[src/rtl/axis_pkg.sv]
// Shared helpers for the AXI-Stream buffer blocks: depth legality check and
// pointer width derivation.
package axis_pkg;

   // True when value is a positive power of two.
   function automatic bit is_pow2(int value);
      return (value > 0) && ((value & (value - 1)) == 0);
   endfunction

   // Pointer width for a circular buffer of the given depth: address bits plus
   // one wrap bit, so full and empty can be told apart.
   function automatic int ptr_width(int depth);
      return $clog2(depth) + 1;
   endfunction

endpackage

[src/rtl/axis_if.sv]
// AXI-Stream handshake bundle. sif is the receiving side (valid/data in,
// ready out); mif is the sending side (valid/data out, ready in).
interface axis_if #(
   parameter int TDATA_WIDTH = 32
) ();

   logic                   tvalid;
   logic                   tready;
   logic [TDATA_WIDTH-1:0] tdata;

   modport sif (
      input  tvalid,
      input  tdata,
      output tready
   );

   modport mif (
      output tvalid,
      output tdata,
      input  tready
   );

endinterface

[src/rtl/axis_slice_fifo_mem.sv]
// DEPTH x TDATA_WIDTH storage with one write port and one registered read
// port. The array itself has no reset so it can map onto RAM.
module axis_slice_fifo_mem #(
   parameter int TDATA_WIDTH = 32,
   parameter int DEPTH       = 2,
   parameter int ADDR_W      = 1
) (
   input  logic                   clk,
   input  logic                   rst,
   input  logic                   wr_en,
   input  logic [ADDR_W-1:0]      wr_addr,
   input  logic [TDATA_WIDTH-1:0] wr_data,
   input  logic [ADDR_W-1:0]      rd_addr,
   output logic [TDATA_WIDTH-1:0] rd_data
);

   logic [TDATA_WIDTH-1:0] mem [DEPTH];
   logic [TDATA_WIDTH-1:0] rd_data_q, rd_data_d;

   // Write-first read: a beat written into the slot that becomes the head on
   // this same edge must appear immediately (push into an empty buffer).
   always_comb begin
      rd_data_d = mem[rd_addr];
      if (wr_en && (wr_addr == rd_addr)) begin
         rd_data_d = wr_data;
      end
   end

   // Array write port.
   always_ff @(posedge clk) begin
      if (wr_en) begin
         mem[wr_addr] <= wr_data;
      end
   end

   // Registered read port; only this output register is reset.
   always_ff @(posedge clk) begin
      if (rst) begin
         rd_data_q <= '0;
      end else begin
         rd_data_q <= rd_data_d;
      end
   end

   assign rd_data = rd_data_q;

endmodule

[src/rtl/axis_slice_fifo.sv]
// DEPTH-entry AXI-Stream FIFO with fully registered handshakes and a
// synchronous invalidate that drops every stored beat.
// Optional occupancy output enabled by defining AXIS_SLICE_FIFO_LEVEL_EN.
import axis_pkg::*;

module axis_slice_fifo #(
   parameter int TDATA_WIDTH = 32,
   parameter int DEPTH       = 2
) (
   input  logic                       clk,
   input  logic                       rst,
   axis_if.sif                        axis_sif,
   axis_if.mif                        axis_mif,
`ifdef AXIS_SLICE_FIFO_LEVEL_EN
   output logic [$clog2(DEPTH+1)-1:0] level,
`endif
   input  logic                       invalidate
);

   localparam int PTR_W  = ptr_width(DEPTH);
   localparam int ADDR_W = PTR_W - 1;

   if (!is_pow2(DEPTH) || (DEPTH < 2)) begin : g_bad_depth
      $error("axis_slice_fifo: DEPTH must be a power of two and at least 2");
   end

   logic [PTR_W-1:0]       wr_ptr_q, wr_ptr_d;
   logic [PTR_W-1:0]       rd_ptr_q, rd_ptr_d;
   logic                   sif_tready_q, sif_tready_d;
   logic                   mif_tvalid_q, mif_tvalid_d;
   logic                   push, pop, wr_en;
   logic [TDATA_WIDTH-1:0] head_data;

   // Next pointers and flags. Invalidate wins over push and pop: the read
   // pointer jumps to the write pointer, so a beat being popped this cycle is
   // still delivered and a beat being pushed is dropped.
   always_comb begin
      push         = axis_sif.tvalid && sif_tready_q;
      pop          = mif_tvalid_q && axis_mif.tready;
      wr_en        = push && !invalidate;
      wr_ptr_d     = wr_ptr_q;
      rd_ptr_d     = rd_ptr_q;
      if (invalidate) begin
         rd_ptr_d = wr_ptr_q;
      end else begin
         if (push) wr_ptr_d = wr_ptr_q + PTR_W'(1);
         if (pop)  rd_ptr_d = rd_ptr_q + PTR_W'(1);
      end
      mif_tvalid_d = (rd_ptr_d != wr_ptr_d);
      sif_tready_d = !((rd_ptr_d[ADDR_W-1:0] == wr_ptr_d[ADDR_W-1:0]) &&
                       (rd_ptr_d[ADDR_W] != wr_ptr_d[ADDR_W]));
   end

   // Pointer and handshake flag registers.
   always_ff @(posedge clk) begin
      if (rst) begin
         wr_ptr_q     <= '0;
         rd_ptr_q     <= '0;
         sif_tready_q <= 1'b0;
         mif_tvalid_q <= 1'b0;
      end else begin
         wr_ptr_q     <= wr_ptr_d;
         rd_ptr_q     <= rd_ptr_d;
         sif_tready_q <= sif_tready_d;
         mif_tvalid_q <= mif_tvalid_d;
      end
   end

   // The read port tracks the next-state head, so its output register always
   // holds the entry at the current read pointer.
   axis_slice_fifo_mem #(
      .TDATA_WIDTH (TDATA_WIDTH),
      .DEPTH       (DEPTH),
      .ADDR_W      (ADDR_W)
   ) u_mem (
      .clk     (clk),
      .rst     (rst),
      .wr_en   (wr_en),
      .wr_addr (wr_ptr_q[ADDR_W-1:0]),
      .wr_data (axis_sif.tdata),
      .rd_addr (rd_ptr_d[ADDR_W-1:0]),
      .rd_data (head_data)
   );

   assign axis_sif.tready = sif_tready_q;
   assign axis_mif.tvalid = mif_tvalid_q;
   assign axis_mif.tdata  = head_data;

`ifdef AXIS_SLICE_FIFO_LEVEL_EN
   localparam int LVL_W = $clog2(DEPTH + 1);

   logic [LVL_W-1:0] level_q, level_d;

   // Occupancy follows the next-state pointer distance.
   always_comb begin
      level_d = LVL_W'(wr_ptr_d - rd_ptr_d);
   end

   // Occupancy register, updated on the same edge as the pointers.
   always_ff @(posedge clk) begin
      if (rst) begin
         level_q <= '0;
      end else begin
         level_q <= level_d;
      end
   end

   assign level = level_q;
`endif

endmodule
[src/flat_wrapper.sv]
// flat-port wrapper written by rule: the top's interface ports become plain ports
module axis_slice_fifo_flat 
#(
   parameter int TDATA_WIDTH = 32,
   parameter int DEPTH       = 2
)
  (clk, rst, invalidate, axis_sif_tvalid, axis_sif_tdata, axis_sif_tready, axis_mif_tvalid, axis_mif_tdata, axis_mif_tready);
  axis_if #(.TDATA_WIDTH(TDATA_WIDTH)) axis_sif_i ();
  axis_if #(.TDATA_WIDTH(TDATA_WIDTH)) axis_mif_i ();
  input  logic clk;
  input  logic rst;
  input  logic invalidate;
  input wire logic [$bits(axis_sif_i.tvalid)-1:0] axis_sif_tvalid;
  input wire logic [$bits(axis_sif_i.tdata)-1:0] axis_sif_tdata;
  output wire logic [$bits(axis_sif_i.tready)-1:0] axis_sif_tready;
  output wire logic [$bits(axis_mif_i.tvalid)-1:0] axis_mif_tvalid;
  output wire logic [$bits(axis_mif_i.tdata)-1:0] axis_mif_tdata;
  input wire logic [$bits(axis_mif_i.tready)-1:0] axis_mif_tready;
  assign axis_sif_i.tvalid = axis_sif_tvalid;
  assign axis_sif_i.tdata = axis_sif_tdata;
  assign axis_sif_tready = axis_sif_i.tready;
  assign axis_mif_tvalid = axis_mif_i.tvalid;
  assign axis_mif_tdata = axis_mif_i.tdata;
  assign axis_mif_i.tready = axis_mif_tready;
  axis_slice_fifo #(.TDATA_WIDTH(TDATA_WIDTH), .DEPTH(DEPTH)) u_core (.clk(clk), .rst(rst), .axis_sif(axis_sif_i), .axis_mif(axis_mif_i), .invalidate(invalidate));
endmodule
[config.mk]
export PLATFORM = asap7
export DESIGN_NAME = axis_slice_fifo_flat
export DESIGN_NICKNAME = d
export VERILOG_FILES = /design/src/rtl/axis_pkg.sv /design/src/rtl/axis_if.sv /design/src/rtl/axis_slice_fifo_mem.sv /design/src/rtl/axis_slice_fifo.sv /design/src/flat_wrapper.sv
export SDC_FILE = /design/constraint.sdc
export NUM_CORES = 1
export LEC_CHECK = 0
export BUFFER_PORTS_ARGS = -buffer_cell BUFx3_ASAP7_75t_R
export CAP_MARGIN = 25
export CORE_MARGIN = 1
export CORE_UTILIZATION = 44
export CORNER = TC
export DETAILED_ROUTE_END_ITERATION = 7
export HOLD_SLACK_MARGIN = 10.0
export PLACE_DENSITY = 0.66
export SYNTH_ARGS = -nofsm -noshare
export SYNTH_HDL_FRONTEND = slang
export SYNTH_SLANG_ARGS = --single-unit
[constraint.sdc]
# times in ps, capacitances in fF
create_clock -name clk -period 392 [get_ports clk]
set_input_delay 0 -clock clk [delete_from_list [all_inputs] [get_ports clk]]
set_output_delay 0 -clock clk [all_outputs]
set_load 0.5 [all_outputs]
==> impl_metrics.json, run 1 <==
{
  "htreeDepth": 3,
  "core_sq_um": 130.4,
  "remaining_drc_errors": 0,
  "synth_most_common_cell": "DFFHQNx1",
  "cts_buffer_depth": 2,
  "postRouteAntennaNets": 0,
  "setup_tns_ps": 0,
  "path_class": "flop to flop",
  "syn_avg_cell_area_sq_um": 0.1387,
  "slew_viol_final": 0,
  "grt_max_degree": 65,
  "leakage_uw": 0.06670,
  "cts_sinks": 102,
  "cp.arrival_ps": 402,
  "drive_above_1_share_pct": 47.34,
  "yosys-top-cells-count": "DFFHQNx1, AO21x1, NAND2x1, NOR2x1, INVx1",
  "relSlewSlack_pct": 34.06,
  "track_usage_pct": 7.734,
  "routed_via_density": 6.004,
  "n_antenna_cell": 0,
  "hold_path.class": "primary input to flop",
  "synth.distinct_cells": 27,
  "synth_ff_type": "DFFHQNx1",
  "tritoncts": "built",
  "grt_pass1_wl_microns": 1799,
  "wl_m4_microns": 96,
  "root_buffer": "BUFx4",
  "drt_iter0_drc": 69,
  "post-route-util_pct": 61.47,
  "rsz0062_at_grt": "false",
  "maxCapViolCount": 0,
  "outcome": "finished clean",
  "reg2reg_slack_ps": 46,
  "cts_resized": 0,
  "overflow": 0,
  "die_area_sq_um": 184.3,
  "cp-end-kind": "flop",
  "clk_latency_ps": 66,
  "min_period_over_period_pct": 88.23,
  "finalPower_uw": 1168,
  "pre_cts_ws_ps": 71.00,
  "hold_violations": 0,
  "grt_pass1_vias": 4119,
  "drt-m2-wl_microns": 461,
  "dr.pass1.iters": 4,
  "io_buffer_count": 70,
  "irDropWorstVdd_v": 0.003893,
  "cts_buffers": 9,
  "syn_to_final_growth_pct": 36.01,
  "wirelength_microns": 1148,
  "syn_nets": 462,
  "yosys-top-cells-area": "DFFHQNx1, AO21x1, NAND2x1",
  "fmax_mhz": 2891,
  "fin_crit_ps": 345.9,
  "tightest_slew_ps": 211.0,
  "ys_seq_elements": 102,
  "synth_largest_area_cell": "DFFHQNx1",
  "layout_setup_ws_ps": 46.14,
  "required_ps": 448,
  "yosysSeqAreaShare_pct": 50.46,
  "place_congestion": 0.4985,
  "post-cts-setup-buffer-count": 0,
  "syn_inst": 425,
  "yosysWarnings": 1,
  "pwr_density_cell_nw_per_um2": 14570,
  "cp-start-kind": "flop",
  "async_flop_share_pct": 0,
  "start_util_pct": 45.19,
  "nets": 689,
  "wl_per_cell_microns": 1.549,
  "row_count": 42,
  "die_y_microns": 13.57,
  "dieWidth_microns": 13.57,
  "cts.clk_slew.worst_paths_ps": 27,
  "vias": 4449,
  "cp_max_fo": 56,
  "wl_m3_microns": 549,
  "netlist_area_sq_um": 58.95,
  "post-dp-hpwl_microns": 637.9,
  "synth_top_area_share_pct": 50.46,
  "skew_ps": 4.517,
  "ioPinCount": 71,
  "setup_violations": 0
}
==> stage by stage <==
stage / area, sq um / hold slack [ps] / cells
after detailed placement: 65.52 / 23.30 / 554
final: 80.18 / 18.78 / 741
after floorplan: 58.95 / 6.963 / 425
after global routing: 80.18 / 16.46 / 741
after CTS: 76.17 / -48.66 / 686
after global placement: 65.52 / 23.65 / 554
==> path summary, 6_finish.rpt <==
path / endpoint / startpoint / cells past startpoint
worst max-delay path: u_core.axis_mif.tvalid$_SDFF_PP0_ / u_core.wr_ptr_q[0]$_SDFF_PP0_ / 6
worst max register to register: u_core.axis_mif.tvalid$_SDFF_PP0_ / u_core.wr_ptr_q[0]$_SDFF_PP0_ / 6
worst min-delay path: u_core.rd_ptr_q[1]$_SDFF_PP0_ / rst / 6
worst min register to register: u_core.u_mem.mem[1][25]$_DFFE_PP_ / u_core.u_mem.mem[1][25]$_DFFE_PP_ / 2
==> cells by family after synthesis <==
kind of cell           after synthesis  synth area share (%)
AO/OA/AOI/OAI                      105                 18.75
XOR/XNOR                             4                 1.088
buffers and inverters               68                 7.123
flip-flops                         102                 50.46
AND/OR/NAND/NOR                    146                 22.58
==> where the power goes <==
part | switching [uW] | internal, uW | leakage (uW) | total [uW]
logic | 132 | 238 | 0.0405 | 370
registers | 82.5 | 512 | 0.0233 | 595
clock network | 98.9 | 104 | 0.00288 | 203
total | 313 | 855 | 0.0667 | 1170
==> layer usage <==
layer | share of wire, % | GRT usage [%] | vias to the layer above
M1 | - | - | 1854
M2 | 40 | 16.19 | 2341
M3 | 48 | 15.67 | 205
M4 | 8.4 | 3.406 | 49
M5 | 3.6 | 2.595 | 0
M6 | 0 | 0 | 0
M7 | 0 | 0 | -
==> worst max-delay path: stages (launching register included) <==
cell and delay, ps:
DFFHQNx1 64, INVx1 23, AND4x2 63, BUFx6f 47
XNOR2x2 51, AND2x2 22, AO221x1 27
==> final cells by class <==
class | instances | area [sq um]
Inverter | 40 | 1.823
Fill cell | 715 | 50.26
Clock buffer | 16 | 2.187
Sequential cell | 102 | 29.74
Multi-Input combinational cell | 255 | 25.00
Tap cell | 84 | 2.449
Timing Repair Buffer | 244 | 18.97
==> sequential cells by signal (all words and copies together) (netlist names) <==
register,cells
u_core.wr_ptr_q,2
u_core.axis_sif.tready,1
u_core.axis_mif.tvalid,1
u_core.u_mem.rd_data,32
u_core.u_mem.mem,64
u_core.rd_ptr_q,2
==> repair_timing <==
action                                 CTS  global route
endpoints found under the hold margin  102            46
setup endpoints to repair                0             0
hold buffers                           116            55
==> placed cells by master, fill, tap and decap left out, types with 6 or more instances in the layout <==
master / n
BUFx2: 172
DFFHQNx1: 102
BUFx3: 71
AO21x1: 65
NAND2x1: 65
NOR2x1: 65
INVx1: 37
AO32x2: 30
BUFx4: 9
AND2x2: 6
Note: power is estimated with default switching activity, not from simulation.
==> run 2, diff against run 1 <==
--- a/config.mk
+++ b/config.mk
@@ -7,12 +7,13 @@
 export LEC_CHECK = 0
 export BUFFER_PORTS_ARGS = -buffer_cell BUFx3_ASAP7_75t_R
 export CAP_MARGIN = 25
+export CORE_ASPECT_RATIO = 1.4
 export CORE_MARGIN = 1
-export CORE_UTILIZATION = 44
+export CORE_UTILIZATION = 60
 export CORNER = TC
 export DETAILED_ROUTE_END_ITERATION = 7
 export HOLD_SLACK_MARGIN = 10.0
-export PLACE_DENSITY = 0.66
+export PLACE_DENSITY = 0.85
 export SYNTH_ARGS = -nofsm -noshare
 export SYNTH_HDL_FRONTEND = slang
 export SYNTH_SLANG_ARGS = --single-unit
==> impl_metrics.json, run 2 (synthesis gave the netlist of run 1 again) <==
{
  "pre_cts_ws_ps": 98.13,
  "r2r_cells": 5,
  "largest_reg_flops": 64,
  "hold_start": "axis_sif_tdata[26]",
  "post-dp-hpwl_microns": 623.8,
  "cts.clk_slew.worst_paths_ps": 29,
  "layout_setup_ws_ps": 94.52,
  "pwr_density_cell_nw_per_um2": 14450,
  "crit_chain": "INVx1, AND4x2, AND3x4, OA21x2, AO32x2",
  "cts_buffers": 9,
  "die_area_sq_um": 142.5,
  "final_common_cell": "BUFx2",
  "track_usage_pct": 9.818,
  "remaining_drc_errors": 0,
  "relSlewSlack_pct": 36.68,
  "n_antenna_cell": 0,
  "required_ps": 444,
  "cp-start-kind": "flop",
  "min_path_cells": 6,
  "min_to": "u_core.u_mem.mem[1][26]$_DFFE_PP_",
  "core_sq_um": 96.55,
  "ioPinCount": 71,
  "hold_path.class": "primary input to flop",
  "root_buffer": "BUFx4",
  "clk_latency_ps": 65,
  "r2r-end": "u_core.u_mem.rd_data[6]$_SDFF_PP0_",
  "reg2reg_slack_ps": 95,
  "nets": 686,
  "irDropWorstVdd_v": 0.006034,
  "drive_above_1_share_pct": 47.01,
  "hold_slack_ps": 21.23,
  "dieWidth_microns": 10.38,
  "crit_buf_inv": 1,
  "min_period_over_period_pct": 75.89,
  "outcome": "finished clean",
  "tightest_slew_ps": 202.6,
  "setup_violations": 0,
  "vias": 4566,
  "routed_via_density": 6.179,
  "fin_crit_ps": 297.5,
  "grt_max_degree": 67,
  "hold_violations": 0,
  "skew_ps": 4.293,
  "cp_max_fo": 32,
  "multi_input_area_sq_um": 25.00,
  "place_congestion": 0.5125,
  "start_util_pct": 61.05,
  "rsz0062_at_grt": "false",
  "cp_top_family": "compound AO/OA/AOI/OAI gates",
  "grt_pass1_wl_microns": 1830,
  "cp.arrival_ps": 349,
  "wirelength_microns": 1235,
  "grt_pass1_vias": 4139,
  "r2r-start": "u_core.wr_ptr_q[0]$_SDFF_PP0_",
  "dr.pass1.iters": 4,
  "tritoncts": "built",
  "io_buffer_count": 70,
  "setup_tns_ps": 0,
  "cp-end-kind": "flop",
  "htreeDepth": 3,
  "post-route-util_pct": 82.53,
  "postRouteAntennaNets": 0,
  "fillers": 389,
  "cpPeakStageDelay_ps": 65,
  "path_class": "flop to flop",
  "maxCapViolCount": 0,
  "cts_resized": 0,
  "overflow": 0,
  "slew_viol_final": 0,
  "fmax_mhz": 3362,
  "drt_iter0_drc": 104,
  "die_y_microns": 13.73,
  "syn_to_final_growth_pct": 35.17,
  "wl_per_cell_microns": 1.671,
  "seqCellArea_sq_um": 29.74,
  "cts_buffer_depth": 2,
  "cp_slowest_cell": "OA21x2",
  "leakage_uw": 0.06597,
  "regMostFlops": "u_core.u_mem.mem",
  "cts_sinks": 102,
  "layout.cells.most_common_list": "BUFx2, DFFHQNx1, BUFx3",
  "row_count": 43
}
run 2: cell count changes in the layout (fill, tap and decap cells not counted):
cell	before	now
BUFx4f	3	0
INVx3	2	4
BUFx2	172	170
BUFx10	2	1
run 2: cell type report:
cell class | instances | share of cell area, %
inverter | 40 | 2.287
timing repair buffer | 241 | 23.53
clock inverter | 2 | 0.1830
sequential | 102 | 37.33
tap | 86 | 3.147
multi-input combinational | 255 | 31.38
clock buffer | 13 | 2.141
run 2: what timing repair did:
item | in CTS | in global routing
setup buffers | 0 | 0
hold buffers | 116 | 52
hold endpoints to repair | 102 | 52
run 2: worst max path at each step:
| stage | start | to | depth (start not counted) |
|---|---|---|---|
| 3_5_place_dp | u_core.wr_ptr_q[0]$_SDFF_PP0_ | u_core.axis_mif.tvalid$_SDFF_PP0_ | 6 |
| 6_report | u_core.wr_ptr_q[0]$_SDFF_PP0_ | u_core.u_mem.rd_data[6]$_SDFF_PP0_ | 5 |
| 3_3_place_gp | u_core.wr_ptr_q[0]$_SDFF_PP0_ | u_core.axis_mif.tvalid$_SDFF_PP0_ | 6 |
| 4_1_cts | u_core.wr_ptr_q[0]$_SDFF_PP0_ | u_core.axis_mif.tvalid$_SDFF_PP0_ | 6 |
| 2_1_floorplan | u_core.wr_ptr_q[0]$_SDFF_PP0_ | u_core.u_mem.rd_data[0]$_SDFF_PP0_ | 6 |
| 5_1_grt | u_core.axis_sif.tready$_SDFF_PP0_ | u_core.u_mem.mem[0][19]$_DFFE_PP_ | 6 |
run 2: routing by layer:
metal / track usage, % / vias up / routed length (microns)
M1: - / 1847 / -
M2: 19.65 / 2380 / 410
M3: 21.61 / 284 / 668
M4: 3.040 / 55 / 108
M5: 3.208 / 0 / 48
M6: 0 / 0 / 0
M7: 0 / - / 0
run 2: per-stage QoR:
step                area (sq um)  power (uW)  std cells
global placement           65.58       901.4        556
global route               79.68        1184        739
detailed placement         65.58       907.1        556
floorplan                  58.95       839.1        425
finish                     79.68        1152        739
CTS                        75.89        1129        687
run 2: worst min-delay path, delay by kind of cell:
family | cells | cell delay (ps)
buffers and inverters | 5 | 84
AOI/OAI and AO/OA | 1 | 20
run 2: power by group:
part	internal (uW)	leakage, uW	switching, uW	total [uW]
Clock	84.6	0.00239	97.0	182
Combinational	235	0.0403	138	373
Sequential	512	0.0233	84.2	597
Total	832	0.0660	319	1150
==> run 3, diff against run 2 <==
--- a/config.mk
+++ b/config.mk
@@ -9,11 +9,11 @@
 export CAP_MARGIN = 25
 export CORE_ASPECT_RATIO = 1.4
 export CORE_MARGIN = 1
-export CORE_UTILIZATION = 60
+export CORE_UTILIZATION = 51
 export CORNER = TC
 export DETAILED_ROUTE_END_ITERATION = 7
 export HOLD_SLACK_MARGIN = 10.0
-export PLACE_DENSITY = 0.85
+export PLACE_DENSITY = 0.77
 export SYNTH_ARGS = -nofsm -noshare
 export SYNTH_HDL_FRONTEND = slang
 export SYNTH_SLANG_ARGS = --single-unit
==> constraint.sdc (replaced) <==
# times in ps, capacitances in fF
create_clock -name clk -period 245 [get_ports clk]
set_input_delay 0 -clock clk [delete_from_list [all_inputs] [get_ports clk]]
set_output_delay 0 -clock clk [all_outputs]
set_load 0.5 [all_outputs]
==> impl_metrics.json, run 3 (synthesis gave the netlist of run 1 again) <==
{
  "post-route-util_pct": 71.95,
  "place_inst": 574,
  "wirelength_microns": 1194,
  "crit_buf_inv": 1,
  "vias": 4456,
  "maxCapViolCount": 0,
  "rsz0062_at_grt": "true",
  "path_class": "flop to flop",
  "crit_path_start": "u_core.axis_mif.tvalid$_SDFF_PP0_",
  "hold_start": "rst",
  "n_antenna_cell": 0,
  "r2r-start": "u_core.axis_mif.tvalid$_SDFF_PP0_",
  "final_common_cell": "BUFx2",
  "required_ps": 308,
  "cp.arrival_ps": 311,
  "drt_iter0_drc": 79,
  "drive_above_1_share_pct": 46.27,
  "grt_pass1_wl_microns": 1938,
  "leakage_uw": 0.06850,
  "grt_max_degree": 53,
  "ioPinCount": 71,
  "finalPower_uw": 1813,
  "tightest_slew_ps": 88.44,
  "cts_buffer_depth": 2,
  "clk_latency_ps": 67,
  "wl_per_cell_microns": 1.622,
  "cp-start-kind": "flop",
  "regMostFlops": "u_core.u_mem.mem",
  "slew_viol_final": 0,
  "layout.cells.most_common_list": "BUFx2, DFFHQNx1, BUFx3",
  "cts_sinks": 102,
  "pwr_density_cell_nw_per_um2": 22500,
  "irDropWorstVdd_v": 0.006736,
  "hold_violations": 0,
  "row_count": 46,
  "layout_setup_ws_ps": -2.430,
  "cp_top_family": "simple AND/OR/NAND/NOR gates",
  "io_buffer_count": 70,
  "start_util_pct": 52.63,
  "tritoncts": "built",
  "setup_violations": 22,
  "cpPeakStageDelay_ps": 69,
  "track_usage_pct": 9.124,
  "syn_to_final_growth_pct": 36.71,
  "remaining_drc_errors": 0,
  "dr.pass1.iters": 3,
  "cp-end-kind": "flop",
  "overflow": 0,
  "routed_via_density": 6.054,
  "layoutNonFillerInstCount": 736,
  "dieWidth_microns": 11.09,
  "fmax_mhz": 4042,
  "grt_pass1_vias": 4437,
  "violations": "negative setup slack",
  "core_sq_um": 112.0,
  "cts.clk_slew.worst_paths_ps": 31,
  "cp_slowest_cell": "DFFHQNx1",
  "min_period_over_period_pct": 101.0,
  "htreeDepth": 3,
  "die_area_sq_um": 163.2,
  "cp_max_fo": 17,
  "fin_crit_ps": 247.4,
  "outcome": "complete, but fails checks",
  "nets": 676,
  "post-dp-hpwl_microns": 704.9,
  "postRouteAntennaNets": 0,
  "root_buffer": "BUFx4",
  "crit_chain": "OR3x1, AND3x4, OA21x2, BUFx6f, AO32x2",
  "skew_ps": 4.911,
  "place_congestion": 0.5156,
  "largest_reg_flops": 64,
  "setup_tns_ps": -28.48,
  "die_y_microns": 14.72,
  "hold_path.class": "primary input to flop",
  "cts_buffers": 9,
  "relSlewSlack_pct": 72.36
}
run 3: cell count changes in the layout (fill, tap and decap cells not counted), sizes merged:
cell and change:
CKINVDC +2, BUF -12, INV +1
run 3: per-layer routing:
metal | up-vias | global-route usage (%) | wire length, microns
M7 | - | 0 | 0
M6 | 0 | 0 | 0
M5 | 0 | 4.100 | 58
M4 | 53 | 2.049 | 92
M3 | 238 | 20.46 | 651
M2 | 2337 | 17.45 | 392
M1 | 1828 | - | -
run 3: stage by stage:
step	area [sq um]	setup slack, ps	hold slack [ps]
after floorplan	58.95	-5.621	6.963
after global placement	67.39	0.7135	23.09
after detailed placement	67.39	-1.019	23.46
after CTS	78.64	0.1346	-49.27
after global routing	80.58	-7.162	16.69
final	80.58	-2.430	15.86
run 3: where the power goes:
part           switching [uW]  internal [uW]
logic                     205            350
registers                 134            819
clock network             179            126
run 3: what timing repair did:
action                                  CTS  global route
setup buffers                             1             0
hold endpoints to repair                102            31
endpoints found under the setup margin   39            58
resized for setup                         0             2
hold buffers                            120            25
run 3: final timing paths:
kind                                               to  slack [ps]  cells past startpoint
setup / recovery  u_core.u_mem.rd_data[25]$_SDFF_PP0_          -2                      5
hold / removal          u_core.rd_ptr_q[1]$_SDFF_PP0_          16                      6
setup reg to reg  u_core.u_mem.rd_data[25]$_SDFF_PP0_          -2                      5
hold reg to reg      u_core.u_mem.mem[1][8]$_DFFE_PP_          74                      2
run 3: final cells by class:
type                    count  area [sq um]
multi-input cells         255         25.00
clock buffers              11         1.429
clock inverters             5        0.9914
inverters                  40         1.823
flip-flops and latches    102         29.74
repair buffers            231         18.91
well taps                  92         2.683
fillers                   511         31.42
run 3: worst register-to-register path, delay by kind of cell, from the launching register on:
kind,cells,stage delay (ps)
DFF,1,69
AOI/OAI and AO/OA,2,69
buffers and inverters,1,24
and+or+nand+nor,2,82
